--- src/rtl/stateful_unwind.sv ---
// stateful_unwind: recovers per-step deltas from an accumulated count stream and checks that they increase by 1 each step.
// Latency: one cycle from an accepted input sample to its delta beat on the output.
// Backpressure: in_ready = !out_valid | out_ready. While a beat is stalled, no input is taken and all state holds.
// Optional: define STATEFUL_UNWIND_ERR_CNT_EN to add the err_cnt port, a saturating count of error beats.
module stateful_unwind #(
  parameter int W = 4
) (
  input  logic         clk,
  input  logic         rst,
  input  logic         in_valid,
  output logic         in_ready,
  input  logic [W-1:0] in_cnt,
  input  logic         sync_clr,
  output logic         out_valid,
  input  logic         out_ready,
  output logic [W-1:0] out_delta,
  output logic         out_err,
  output logic         locked,
  output logic         err_sticky
`ifdef STATEFUL_UNWIND_ERR_CNT_EN
  ,
  output logic [W-1:0] err_cnt
`endif
);

  typedef enum logic [1:0] {S_PRIME, S_SYNC, S_TRACK, S_ERR} state_t;

  state_t       r_state;
  state_t       w_state_nxt;
  logic [W-1:0] r_prev;
  logic [W-1:0] r_expect;
  logic         r_out_valid;
  logic [W-1:0] r_out_delta;
  logic         r_out_err;
  logic         r_err_sticky;

  logic         w_accept;
  logic [W-1:0] w_delta;
  logic         w_emit;
  logic         w_emit_err;
  logic         w_mismatch;
  logic         w_load_expect;

  assign in_ready   = !r_out_valid || out_ready;
  assign w_accept   = in_valid && in_ready;
  assign w_delta    = in_cnt - r_prev;
  assign out_valid  = r_out_valid;
  assign out_delta  = r_out_delta;
  assign out_err    = r_out_err;
  assign locked     = (r_state == S_TRACK);
  assign err_sticky = r_err_sticky;

  // Next state and beat decision. A sample taken during sync_clr becomes the new priming sample.
  always_comb begin
    w_state_nxt   = r_state;
    w_emit        = 1'b0;
    w_emit_err    = 1'b0;
    w_mismatch    = 1'b0;
    w_load_expect = 1'b0;
    if (sync_clr) begin
      w_state_nxt = w_accept ? S_SYNC : S_PRIME;
    end else if (w_accept) begin
      case (r_state)
        S_PRIME: w_state_nxt = S_SYNC;
        S_SYNC: begin
          w_emit        = 1'b1;
          w_load_expect = 1'b1;
          w_state_nxt   = S_TRACK;
        end
        S_TRACK: begin
          w_emit        = 1'b1;
          w_load_expect = 1'b1;
          w_mismatch    = (w_delta != r_expect);
          w_emit_err    = w_mismatch;
          if (w_mismatch) w_state_nxt = S_ERR;
        end
        S_ERR: begin
          w_emit     = 1'b1;
          w_emit_err = 1'b1;
        end
        default: w_state_nxt = S_PRIME;
      endcase
    end
  end

  // State, previous sample and expected-step registers
  always_ff @(posedge clk or posedge rst) begin
    if (rst) begin
      r_state  <= S_PRIME;
      r_prev   <= '0;
      r_expect <= '0;
    end else begin
      r_state <= w_state_nxt;
      if (w_accept)      r_prev   <= in_cnt;
      if (w_load_expect) r_expect <= w_delta + W'(1);
    end
  end

  // Output beat register: load on emit, drop once the beat is taken; sync_clr never flushes it
  always_ff @(posedge clk or posedge rst) begin
    if (rst) begin
      r_out_valid <= 1'b0;
      r_out_delta <= '0;
      r_out_err   <= 1'b0;
    end else if (w_emit) begin
      r_out_valid <= 1'b1;
      r_out_delta <= w_delta;
      r_out_err   <= w_emit_err;
    end else if (out_ready) begin
      r_out_valid <= 1'b0;
    end
  end

  // Sticky error flag, cleared only by sync_clr
  always_ff @(posedge clk or posedge rst) begin
    if (rst)             r_err_sticky <= 1'b0;
    else if (sync_clr)   r_err_sticky <= 1'b0;
    else if (w_mismatch) r_err_sticky <= 1'b1;
  end

`ifdef STATEFUL_UNWIND_ERR_CNT_EN
  logic [W-1:0] r_err_cnt;
  assign err_cnt = r_err_cnt;

  // Saturating count of error beats; a clear wins over an increment
  always_ff @(posedge clk or posedge rst) begin
    if (rst)
      r_err_cnt <= '0;
    else if (sync_clr)
      r_err_cnt <= '0;
    else if (w_emit && w_emit_err && (r_err_cnt != {W{1'b1}}))
      r_err_cnt <= r_err_cnt + W'(1);
  end
`endif

endmodule

--- config.mk ---
export PLATFORM = asap7
export DESIGN_NAME = stateful_unwind
export DESIGN_NICKNAME = d
export VERILOG_FILES = /design/src/rtl/stateful_unwind.sv
export SDC_FILE = /design/constraint.sdc
export NUM_CORES = 1
export LEC_CHECK = 0
export BUFFER_PORTS_ARGS = -buffer_cell BUFx4_ASAP7_75t_R
export CELL_PAD_IN_SITES_DETAIL_PLACEMENT = 1
export CELL_PAD_IN_SITES_GLOBAL_PLACEMENT = 1
export CORE_ASPECT_RATIO = 0.7
export CORE_MARGIN = 1
export CORE_UTILIZATION = 45
export CORNER = TC
export DETAILED_ROUTE_END_ITERATION = 12
export MAX_ROUTING_LAYER = M5
export PLACE_DENSITY_LB_ADDON = 0.1
export SYNTH_ARGS = -nofsm -noshare
export SYNTH_HDL_FRONTEND = slang
export SYNTH_SLANG_ARGS = --single-unit
--- constraint.sdc ---
# times in ps, capacitances in fF
create_clock -name clk -period 420 [get_ports clk]
set_input_delay 21 -clock clk [delete_from_list [all_inputs] [get_ports clk]]
set_output_delay 21 -clock clk [all_outputs]
set_load 5 [all_outputs]
==> reports/summary.json, run 1 <==
{
  "power_density": {"value": 10700, "unit": "nW/um^2"},
  "synth-simple-area-share": {"value": 16.3, "unit": "%"},
  "worst-endpoint-required": {"value": 462, "unit": "ps"},
  "cts-root-to-sink-buffers": {"value": 2},
  "route.final.wire_length": {"value": 269, "unit": "um"},
  "ys_ff_latch": {"value": 17},
  "rsz0062_at_grt": {"value": "false"},
  "worstReg2RegEnd": {"value": "r_state[0]"},
  "util_after_layout": {"value": 58.6, "unit": "%"},
  "grt.overflow.total": {"value": 0},
  "remaining_drc_errors": {"value": 0},
  "layoutNonFillerInstCount": {"value": 173},
  "syn2layout_area_growth": {"value": 20.5, "unit": "%"},
  "timing.critical_path.arrival": {"value": 397, "unit": "ps"},
  "hold_crit_class": {"value": "in2reg"},
  "post_layout_net_count": {"value": 150},
  "globalplace.congestion": {"value": 0.501},
  "power.share.sequential": {"value": 36.6, "unit": "%"},
  "worst_slew_margin_rel": {"value": 53.2, "unit": "%"},
  "grt_first_pass_wirelength": {"value": 459, "unit": "um"},
  "floorplan.initialDensity": {"value": 48.6, "unit": "%"},
  "synth_sequential_area_ratio": {"value": 41.1, "unit": "%"},
  "outcome": {"value": "completed"},
  "grt_pass1_vias": {"value": 948},
  "clkTransAtPathRegs": {"value": 31, "unit": "ps"},
  "fillCellCount": {"value": 226},
  "ctsRootBufferMaster": {"value": "BUFx2_ASAP7_75t_R"},
  "cts_num_sinks": {"value": 17},
  "tritoncts.num_buffers": {"value": 3},
  "internal_power": {"value": 126, "unit": "uW"},
  "total_leakage_power": {"value": 0.0121, "unit": "uW"},
  "crit_type": {"value": "reg2reg"},
  "startpoint_type": {"value": "flip-flop"},
  "synth_comb_area_leader": {"value": "compound AO/OA/AOI/OAI gates"},
  "ys_types": {"value": 24},
  "core_box_area": {"value": 32.2, "unit": "sq um"},
  "ports": {"value": 18},
  "drt_pass1_iterations": {"value": 4},
  "power_switching_share": {"value": 37.7, "unit": "%"},
  "drv_cap": {"value": 0},
  "std_cell_rows": {"value": 17},
  "ctsResizeCount": {"value": 0},
  "p_total": {"value": 202, "unit": "uW"},
  "m4_wl_post_dr": {"value": 18, "unit": "um"},
  "dr_total_vias": {"value": 975},
  "largest_net_degree_at_the_start_of_global_routing": {"value": 18},
  "r2r_cells": {"value": 6},
  "synth_largest_type_area_fraction": {"value": 41.1, "unit": "%"},
  "die_height": {"value": 6.94, "unit": "um"},
  "drtIter0Drc": {"value": 25},
  "die_width": {"value": 9.05, "unit": "um"},
  "critical_path.endpoint": {"value": "r_state[0]"},
  "finalClockSkew": {"value": 3.91, "unit": "ps"},
  "routedLengthm2": {"value": 111, "unit": "um"},
  "routed_via_density": {"value": 5.64},
  "synthMostInstantiatedCell": {"value": "DFFASRHQNx1_ASAP7_75t_R"},
  "crit-reg2reg-launch": {"value": "r_prev[0]"},
  "syn_area": {"value": 15.7, "unit": "sq um"},
  "timing_worst_slew_pin_value": {"value": 150, "unit": "ps"},
  "synth_top_area_cell": {"value": "DFFASRHQNx1_ASAP7_75t_R"},
  "die_area": {"value": 62.8, "unit": "sq um"},
  "setup_viol_count_final": {"value": 0},
  "insertion_delay": {"value": 46, "unit": "ps"},
  "worstSetupStartpoint": {"value": "r_prev[0]"},
  "vdd.ir_drop.worst": {"value": 2.32, "unit": "mV"},
  "postSynthAreaPerCell": {"value": 0.146, "unit": "sq um"},
  "clock_tree.htree_level_count": {"value": 1},
  "post_synth_main_area_contributors": {"value": "DFFASRHQNx1_ASAP7_75t_R, XNOR2x2_ASAP7_75t_R, OA21x2_ASAP7_75t_R"},
  "top_usage_layer": {"value": "M2"},
  "fin_setup_tns": {"value": 0, "unit": "ps"},
  "end_kind": {"value": "flip-flop"},
  "hold_violations": {"value": 0},
  "clock_power_share": {"value": 12.4, "unit": "%"},
  "finalMaxSlewViolations": {"value": 0},
  "fmax": {"value": 2820, "unit": "MHz"},
  "reg2reg_setup_slack": {"value": 65, "unit": "ps"},
  "period_share": {"value": 84.5, "unit": "%"},
  "post_route_worst_hold_slack": {"value": 3.81, "unit": "ps"},
  "synth_commonest_cells": {"value": "DFFASRHQNx1_ASAP7_75t_R, INVx1_ASAP7_75t_R, OA21x2_ASAP7_75t_R"},
  "post-place-cells": {"value": 168},
  "critPathMaxFanout": {"value": 5},
  "post_drt_wl_per_cell": {"value": 1.55, "unit": "um"},
  "yosys_most_used_dff": {"value": "DFFASRHQNx1_ASAP7_75t_R"},
  "synth_warnings": {"value": 1},
  "finalWorstPathRequiredPeriod": {"value": 355, "unit": "ps"},
  "gr-usage-m2": {"value": 13.8, "unit": "%"},
  "combPwrFrac": {"value": 51.0, "unit": "%"},
  "asyncSetResetFlopFracSynth": {"value": 100, "unit": "%"},
  "synth-xor-area-share": {"value": 14.7, "unit": "%"},
  "n_antenna_cell": {"value": 0},
  "grt_use_m4": {"value": 2.56, "unit": "%"},
  "antenna_violation_net_count_after_detailed_routing": {"value": 0},
  "synth-compound-area-share": {"value": 19.0, "unit": "%"},
  "globalRoutem3Util": {"value": 10.7, "unit": "%"},
  "dp_hpwl": {"value": 210, "unit": "um"},
  "m3_wirelength": {"value": 129, "unit": "um"},
  "final_layout_size_suffix_gt1_share": {"value": 36.7, "unit": "%"},
  "post_synth_inst_count": {"value": 107},
  "cts_tree": {"value": "built"},
  "p_switching": {"value": 76.0, "unit": "uW"},
  "yosys.area_share.adder": {"value": 1.30, "unit": "%"},
  "port-buffer-count": {"value": 17},
  "groute.usage.overall": {"value": 7.56, "unit": "%"}
}
-- cells by family after synthesis --
group	count (synthesis)
compound gates	26
xor+xnor	14
fa+ha+maj	1
buf+inv	19
flops	17
other cells	1
simple gates	29
-- final cells by class --
type / instances / area [sq um] / share of cell area (%)
multi-input cells: 70 / 8.03 / 42.5
flip-flops and latches: 17 / 6.44 / 34.1
repair buffers: 18 / 1.81 / 9.58
well taps: 34 / 0.991 / 5.25
tie cells: 17 / 0.744 / 3.94
inverters: 13 / 0.569 / 3.01
clock buffers: 4 / 0.292 / 1.54
-- routing by layer --
metal | up-vias | share of wire (%)
M6 | 0 | 0
M1 | 377 | -
M7 | - | 0
M4 | 13 | 6.7
M5 | 0 | 3.3
M3 | 36 | 48
M2 | 549 | 41
-- power by group through the flow --
| stage | Combinational [uW] | Clock (uW) | Sequential [uW] |
|---|---|---|---|
| after floorplan | 87.5 | 0 | 71.1 |
| after global placement | 102 | 0 | 75.0 |
| after detailed placement | 103 | 0 | 75.5 |
| after CTS | 103 | 25.4 | 74.1 |
| after global routing | 107 | 26.6 | 74.9 |
| final | 103 | 24.9 | 73.9 |
-- per-stage QoR --
step	instance area [sq um]	setup slack, ps
after floorplan	16.4	90.5
after global placement	18.5	79.4
after detailed placement	18.5	71.5
after CTS	18.9	65.3
after global routing	18.9	53.6
final	18.9	65.0
-- sequential cells by signal, indices dropped and copies added, names as in the netlist --
register / cells
out_delta: 4
r_expect: 4
r_prev: 4
r_state: 2
err_sticky: 1
out_err: 1
out_valid: 1
-- worst min-delay path by stage --
stage | start | depth (start not counted) | endpoint
2_1_floorplan | sync_clr | 1 | err_sticky
3_3_place_gp | sync_clr | 2 | err_sticky
3_5_place_dp | sync_clr | 2 | err_sticky
4_1_cts | in_cnt[3] | 2 | r_prev[3]
5_1_grt | in_cnt[3] | 2 | r_prev[3]
6_report | sync_clr | 3 | err_sticky
-- cell usage in the layout (no fill, tap or decap) --
master and instances:
AND2x2_ASAP7_75t_R 2, AND3x1_ASAP7_75t_R 2, AND4x1_ASAP7_75t_R 1, AO211x2_ASAP7_75t_R 1
AO21x1_ASAP7_75t_R 5, AO21x2_ASAP7_75t_R 2, AOI211x1_ASAP7_75t_R 2, AOI21x1_ASAP7_75t_R 3
BUFx2_ASAP7_75t_R 5, BUFx4_ASAP7_75t_R 17, DFFASRHQNx1_ASAP7_75t_R 17, FAx1_ASAP7_75t_R 1
INVx1_ASAP7_75t_R 13, NAND2x1_ASAP7_75t_R 8, NOR2x1_ASAP7_75t_R 8, OA21x2_ASAP7_75t_R 10
OAI21x1_ASAP7_75t_R 2, OAI22x1_ASAP7_75t_R 1, OR2x2_ASAP7_75t_R 4, OR3x1_ASAP7_75t_R 4
TIEHIx1_ASAP7_75t_R 17, XNOR2x1_ASAP7_75t_R 4, XNOR2x2_ASAP7_75t_R 8, XOR2x2_ASAP7_75t_R 2
-- critical path: stages (launching register included) --
cell and delay [ps]:
DFFASRHQNx1_ASAP7_75t_R 79, OR2x2_ASAP7_75t_R 35, FAx1_ASAP7_75t_R 114, XNOR2x2_ASAP7_75t_R 50
AND3x1_ASAP7_75t_R 30, AND4x1_ASAP7_75t_R 34, AOI21x1_ASAP7_75t_R 10
-- timing repair --
action | CTS | global route
endpoints found under the hold margin | 2 | 0
hold buffers | 1 | 0
setup buffers | 0 | 0
No activity file was read; power rests on OpenSTA's default activity.
==> inputs of run 2 (changes only) <==
- CORE_UTILIZATION: 45 -> 41
- clock period: 420 -> 320 ps (I/O delays scaled with it)
==> run 2 against run 1 <==
Global-route usage fell by 0.68 points. First-iteration DRC count rose by 24%. Cell count rose by 7.5%. Via count rose by 2.5%. Critical endpoint is now r_expect[3]. Count of clock-buffer cells in the layout did not move. Largest cell class unchanged. Critical path depth rose by 1. Wire length fell by 0.74%.
==> reports/summary.json, run 2 (synthesis gave the netlist of run 1 again) <==
{
  "hold_crit_class": {"value": "in2reg"},
  "reg2reg_setup_slack": {"value": 42, "unit": "ps"},
  "dp_hpwl": {"value": 206, "unit": "um"},
  "worstSetupStartpoint": {"value": "r_prev[0]"},
  "antenna_violation_net_count_after_detailed_routing": {"value": 0},
  "ports": {"value": 18},
  "worst_slew_margin_rel": {"value": 54.2, "unit": "%"},
  "routed_via_density": {"value": 5.37},
  "syn2layout_area_growth": {"value": 27.3, "unit": "%"},
  "cts_num_sinks": {"value": 17},
  "std_cell_rows": {"value": 18},
  "place_ws": {"value": -9.08, "unit": "ps"},
  "crit_path_top_delay_cell": {"value": "DFFASRHQNx1_ASAP7_75t_R"},
  "startpoint_type": {"value": "flip-flop"},
  "p_switching": {"value": 99.5, "unit": "uW"},
  "timing.critical_path.depth": {"value": 7},
  "timing.critical_path.arrival": {"value": 310, "unit": "ps"},
  "power_switching_share": {"value": 35.7, "unit": "%"},
  "power.share.sequential": {"value": 34.3, "unit": "%"},
  "die_height": {"value": 7.17, "unit": "um"},
  "drtIter0Drc": {"value": 31},
  "crit_type": {"value": "reg2reg"},
  "die_area": {"value": 67.3, "unit": "sq um"},
  "die_width": {"value": 9.39, "unit": "um"},
  "internal_power": {"value": 180, "unit": "uW"},
  "clkTransAtPathRegs": {"value": 30, "unit": "ps"},
  "cts_tree": {"value": "built"},
  "timing_worst_slew_pin_value": {"value": 147, "unit": "ps"},
  "critical_path.cell_chain": {"value": "OR2x2 -> FAx1 -> XNOR2x1 -> XNOR2x1 -> OR3x1 -> XNOR2x1 -> AO21x2"},
  "outcome": {"value": "completed"},
  "finalWorstSetupSlack": {"value": 42.3, "unit": "ps"},
  "insertion_delay": {"value": 45, "unit": "ps"},
  "fin_setup_tns": {"value": 0, "unit": "ps"},
  "cp_slowest_stage_delay": {"value": 65, "unit": "ps"},
  "grt_pass1_vias": {"value": 956},
  "finalMaxSlewViolations": {"value": 0},
  "vdd.ir_drop.worst": {"value": 3.88, "unit": "mV"},
  "setup_viol_count_final": {"value": 0},
  "cts-root-to-sink-buffers": {"value": 2},
  "n_antenna_cell": {"value": 0},
  "ctsRootBufferMaster": {"value": "BUFx2_ASAP7_75t_R"},
  "finalWorstPathRequiredPeriod": {"value": 278, "unit": "ps"},
  "critPathMaxFanout": {"value": 3},
  "combPwrFrac": {"value": 50.3, "unit": "%"},
  "crit-reg2reg-launch": {"value": "r_prev[0]"},
  "holdPathStages": {"value": 3},
  "finalClockSkew": {"value": 4.05, "unit": "ps"},
  "drv_cap": {"value": 0},
  "most-common-layout-cells": {"value": "DFFASRHQNx1_ASAP7_75t_R, TIEHIx1_ASAP7_75t_R, BUFx4_ASAP7_75t_R"},
  "worst-path-buf-inv": {"value": 0},
  "remaining_drc_errors": {"value": 0},
  "rsz0062_at_grt": {"value": "false"},
  "min_from": {"value": "sync_clr"},
  "cp_common_cell": {"value": "XNOR2x1_ASAP7_75t_R"},
  "dr_total_vias": {"value": 999},
  "drt_pass1_iterations": {"value": 2},
  "route.final.wire_length": {"value": 267, "unit": "um"},
  "post_route_worst_hold_slack": {"value": 3.24, "unit": "ps"},
  "core_box_area": {"value": 35.7, "unit": "sq um"},
  "period_share": {"value": 86.8, "unit": "%"},
  "total_leakage_power": {"value": 0.0133, "unit": "uW"},
  "post_layout_net_count": {"value": 161},
  "worst_path_dominant_cell_family": {"value": "XOR/XNOR gates"},
  "r2r_cells": {"value": 7},
  "globalplace.congestion": {"value": 0.528},
  "end_kind": {"value": "flip-flop"},
  "floorplan.initialDensity": {"value": 43.9, "unit": "%"},
  "clock_power_share": {"value": 15.5, "unit": "%"},
  "post_drt_wl_per_cell": {"value": 1.44, "unit": "um"},
  "groute.usage.overall": {"value": 6.88, "unit": "%"},
  "grt.overflow.total": {"value": 0},
  "ctsResizeCount": {"value": 0},
  "largest_net_degree_at_the_start_of_global_routing": {"value": 18},
  "grt_first_pass_wirelength": {"value": 445, "unit": "um"},
  "placed_cell_area": {"value": 18.8, "unit": "sq um"},
  "final_area": {"value": 19.9, "unit": "sq um"},
  "final_layout_size_suffix_gt1_share": {"value": 41.3, "unit": "%"},
  "hold_violations": {"value": 0},
  "worst-endpoint-required": {"value": 352, "unit": "ps"},
  "tritoncts.num_buffers": {"value": 3},
  "power_density": {"value": 14000, "unit": "nW/um^2"},
  "fmax": {"value": 3600, "unit": "MHz"},
  "port-buffer-count": {"value": 17},
  "clock_tree.htree_level_count": {"value": 1}
}
-- run 2: worst min-delay path, stage by stage --
cell                delay, ps
BUFx2_ASAP7_75t_R          13
BUFx4_ASAP7_75t_R          25
NOR2x1_ASAP7_75t_R         12
-- run 2: repair_timing --
action | CTS | global route
hold buffers | 4 | 3
setup buffers | 2 | 0
endpoints found under the setup margin | 3 | 0
hold endpoints to repair | 4 | 3
-- run 2: routing by layer --
layer	routed length (um)	part of all wire [%]	up-vias	GRT usage [%]
M2	124	46	564	12.6
M7	0	0	-	-
M4	18	6.7	9	2.87
M3	116	43	28	9.25
M1	-	-	398	-
M6	0	0	0	-
M5	7	2.6	0	1.19
-- run 2: final timing paths --
check,endpoint
worst max-delay path,r_expect[3]
worst max register to register,r_expect[3]
worst min-delay path,r_state[1]
min in group asynchronous,out_delta[0]
worst min register to register,err_sticky
max in group asynchronous,r_prev[1]
-- run 2: power groups by stage --
stage                     sequential, uW  combinational (uW)  clock [uW]
after floorplan                     93.3                 115           0
after global placement              97.4                 136           0
after detailed placement            97.7                 137           0
after CTS                           95.8                 141        43.9
after global routing                96.8                 146        46.1
final                               95.7                 140        43.1
-- run 2: area by class of cell --
cell class / count / area (sq um)
fillers: 257 / 15.7
inverters: 13 / 0.569
clock buffers: 4 / 0.423
multi-input cells: 70 / 8.03
repair buffers: 29 / 2.68
tie cells: 17 / 0.744
flip-flops and latches: 17 / 6.44
well taps: 36 / 1.05
-- run 2: stage by stage --
stage	cells	total power, uW	util (%)
floorplan	123	208	-
global placement	173	233	52.8
detailed placement	173	235	52.8
CTS	183	281	55.3
global route	186	289	55.9
finish	186	279	55.9
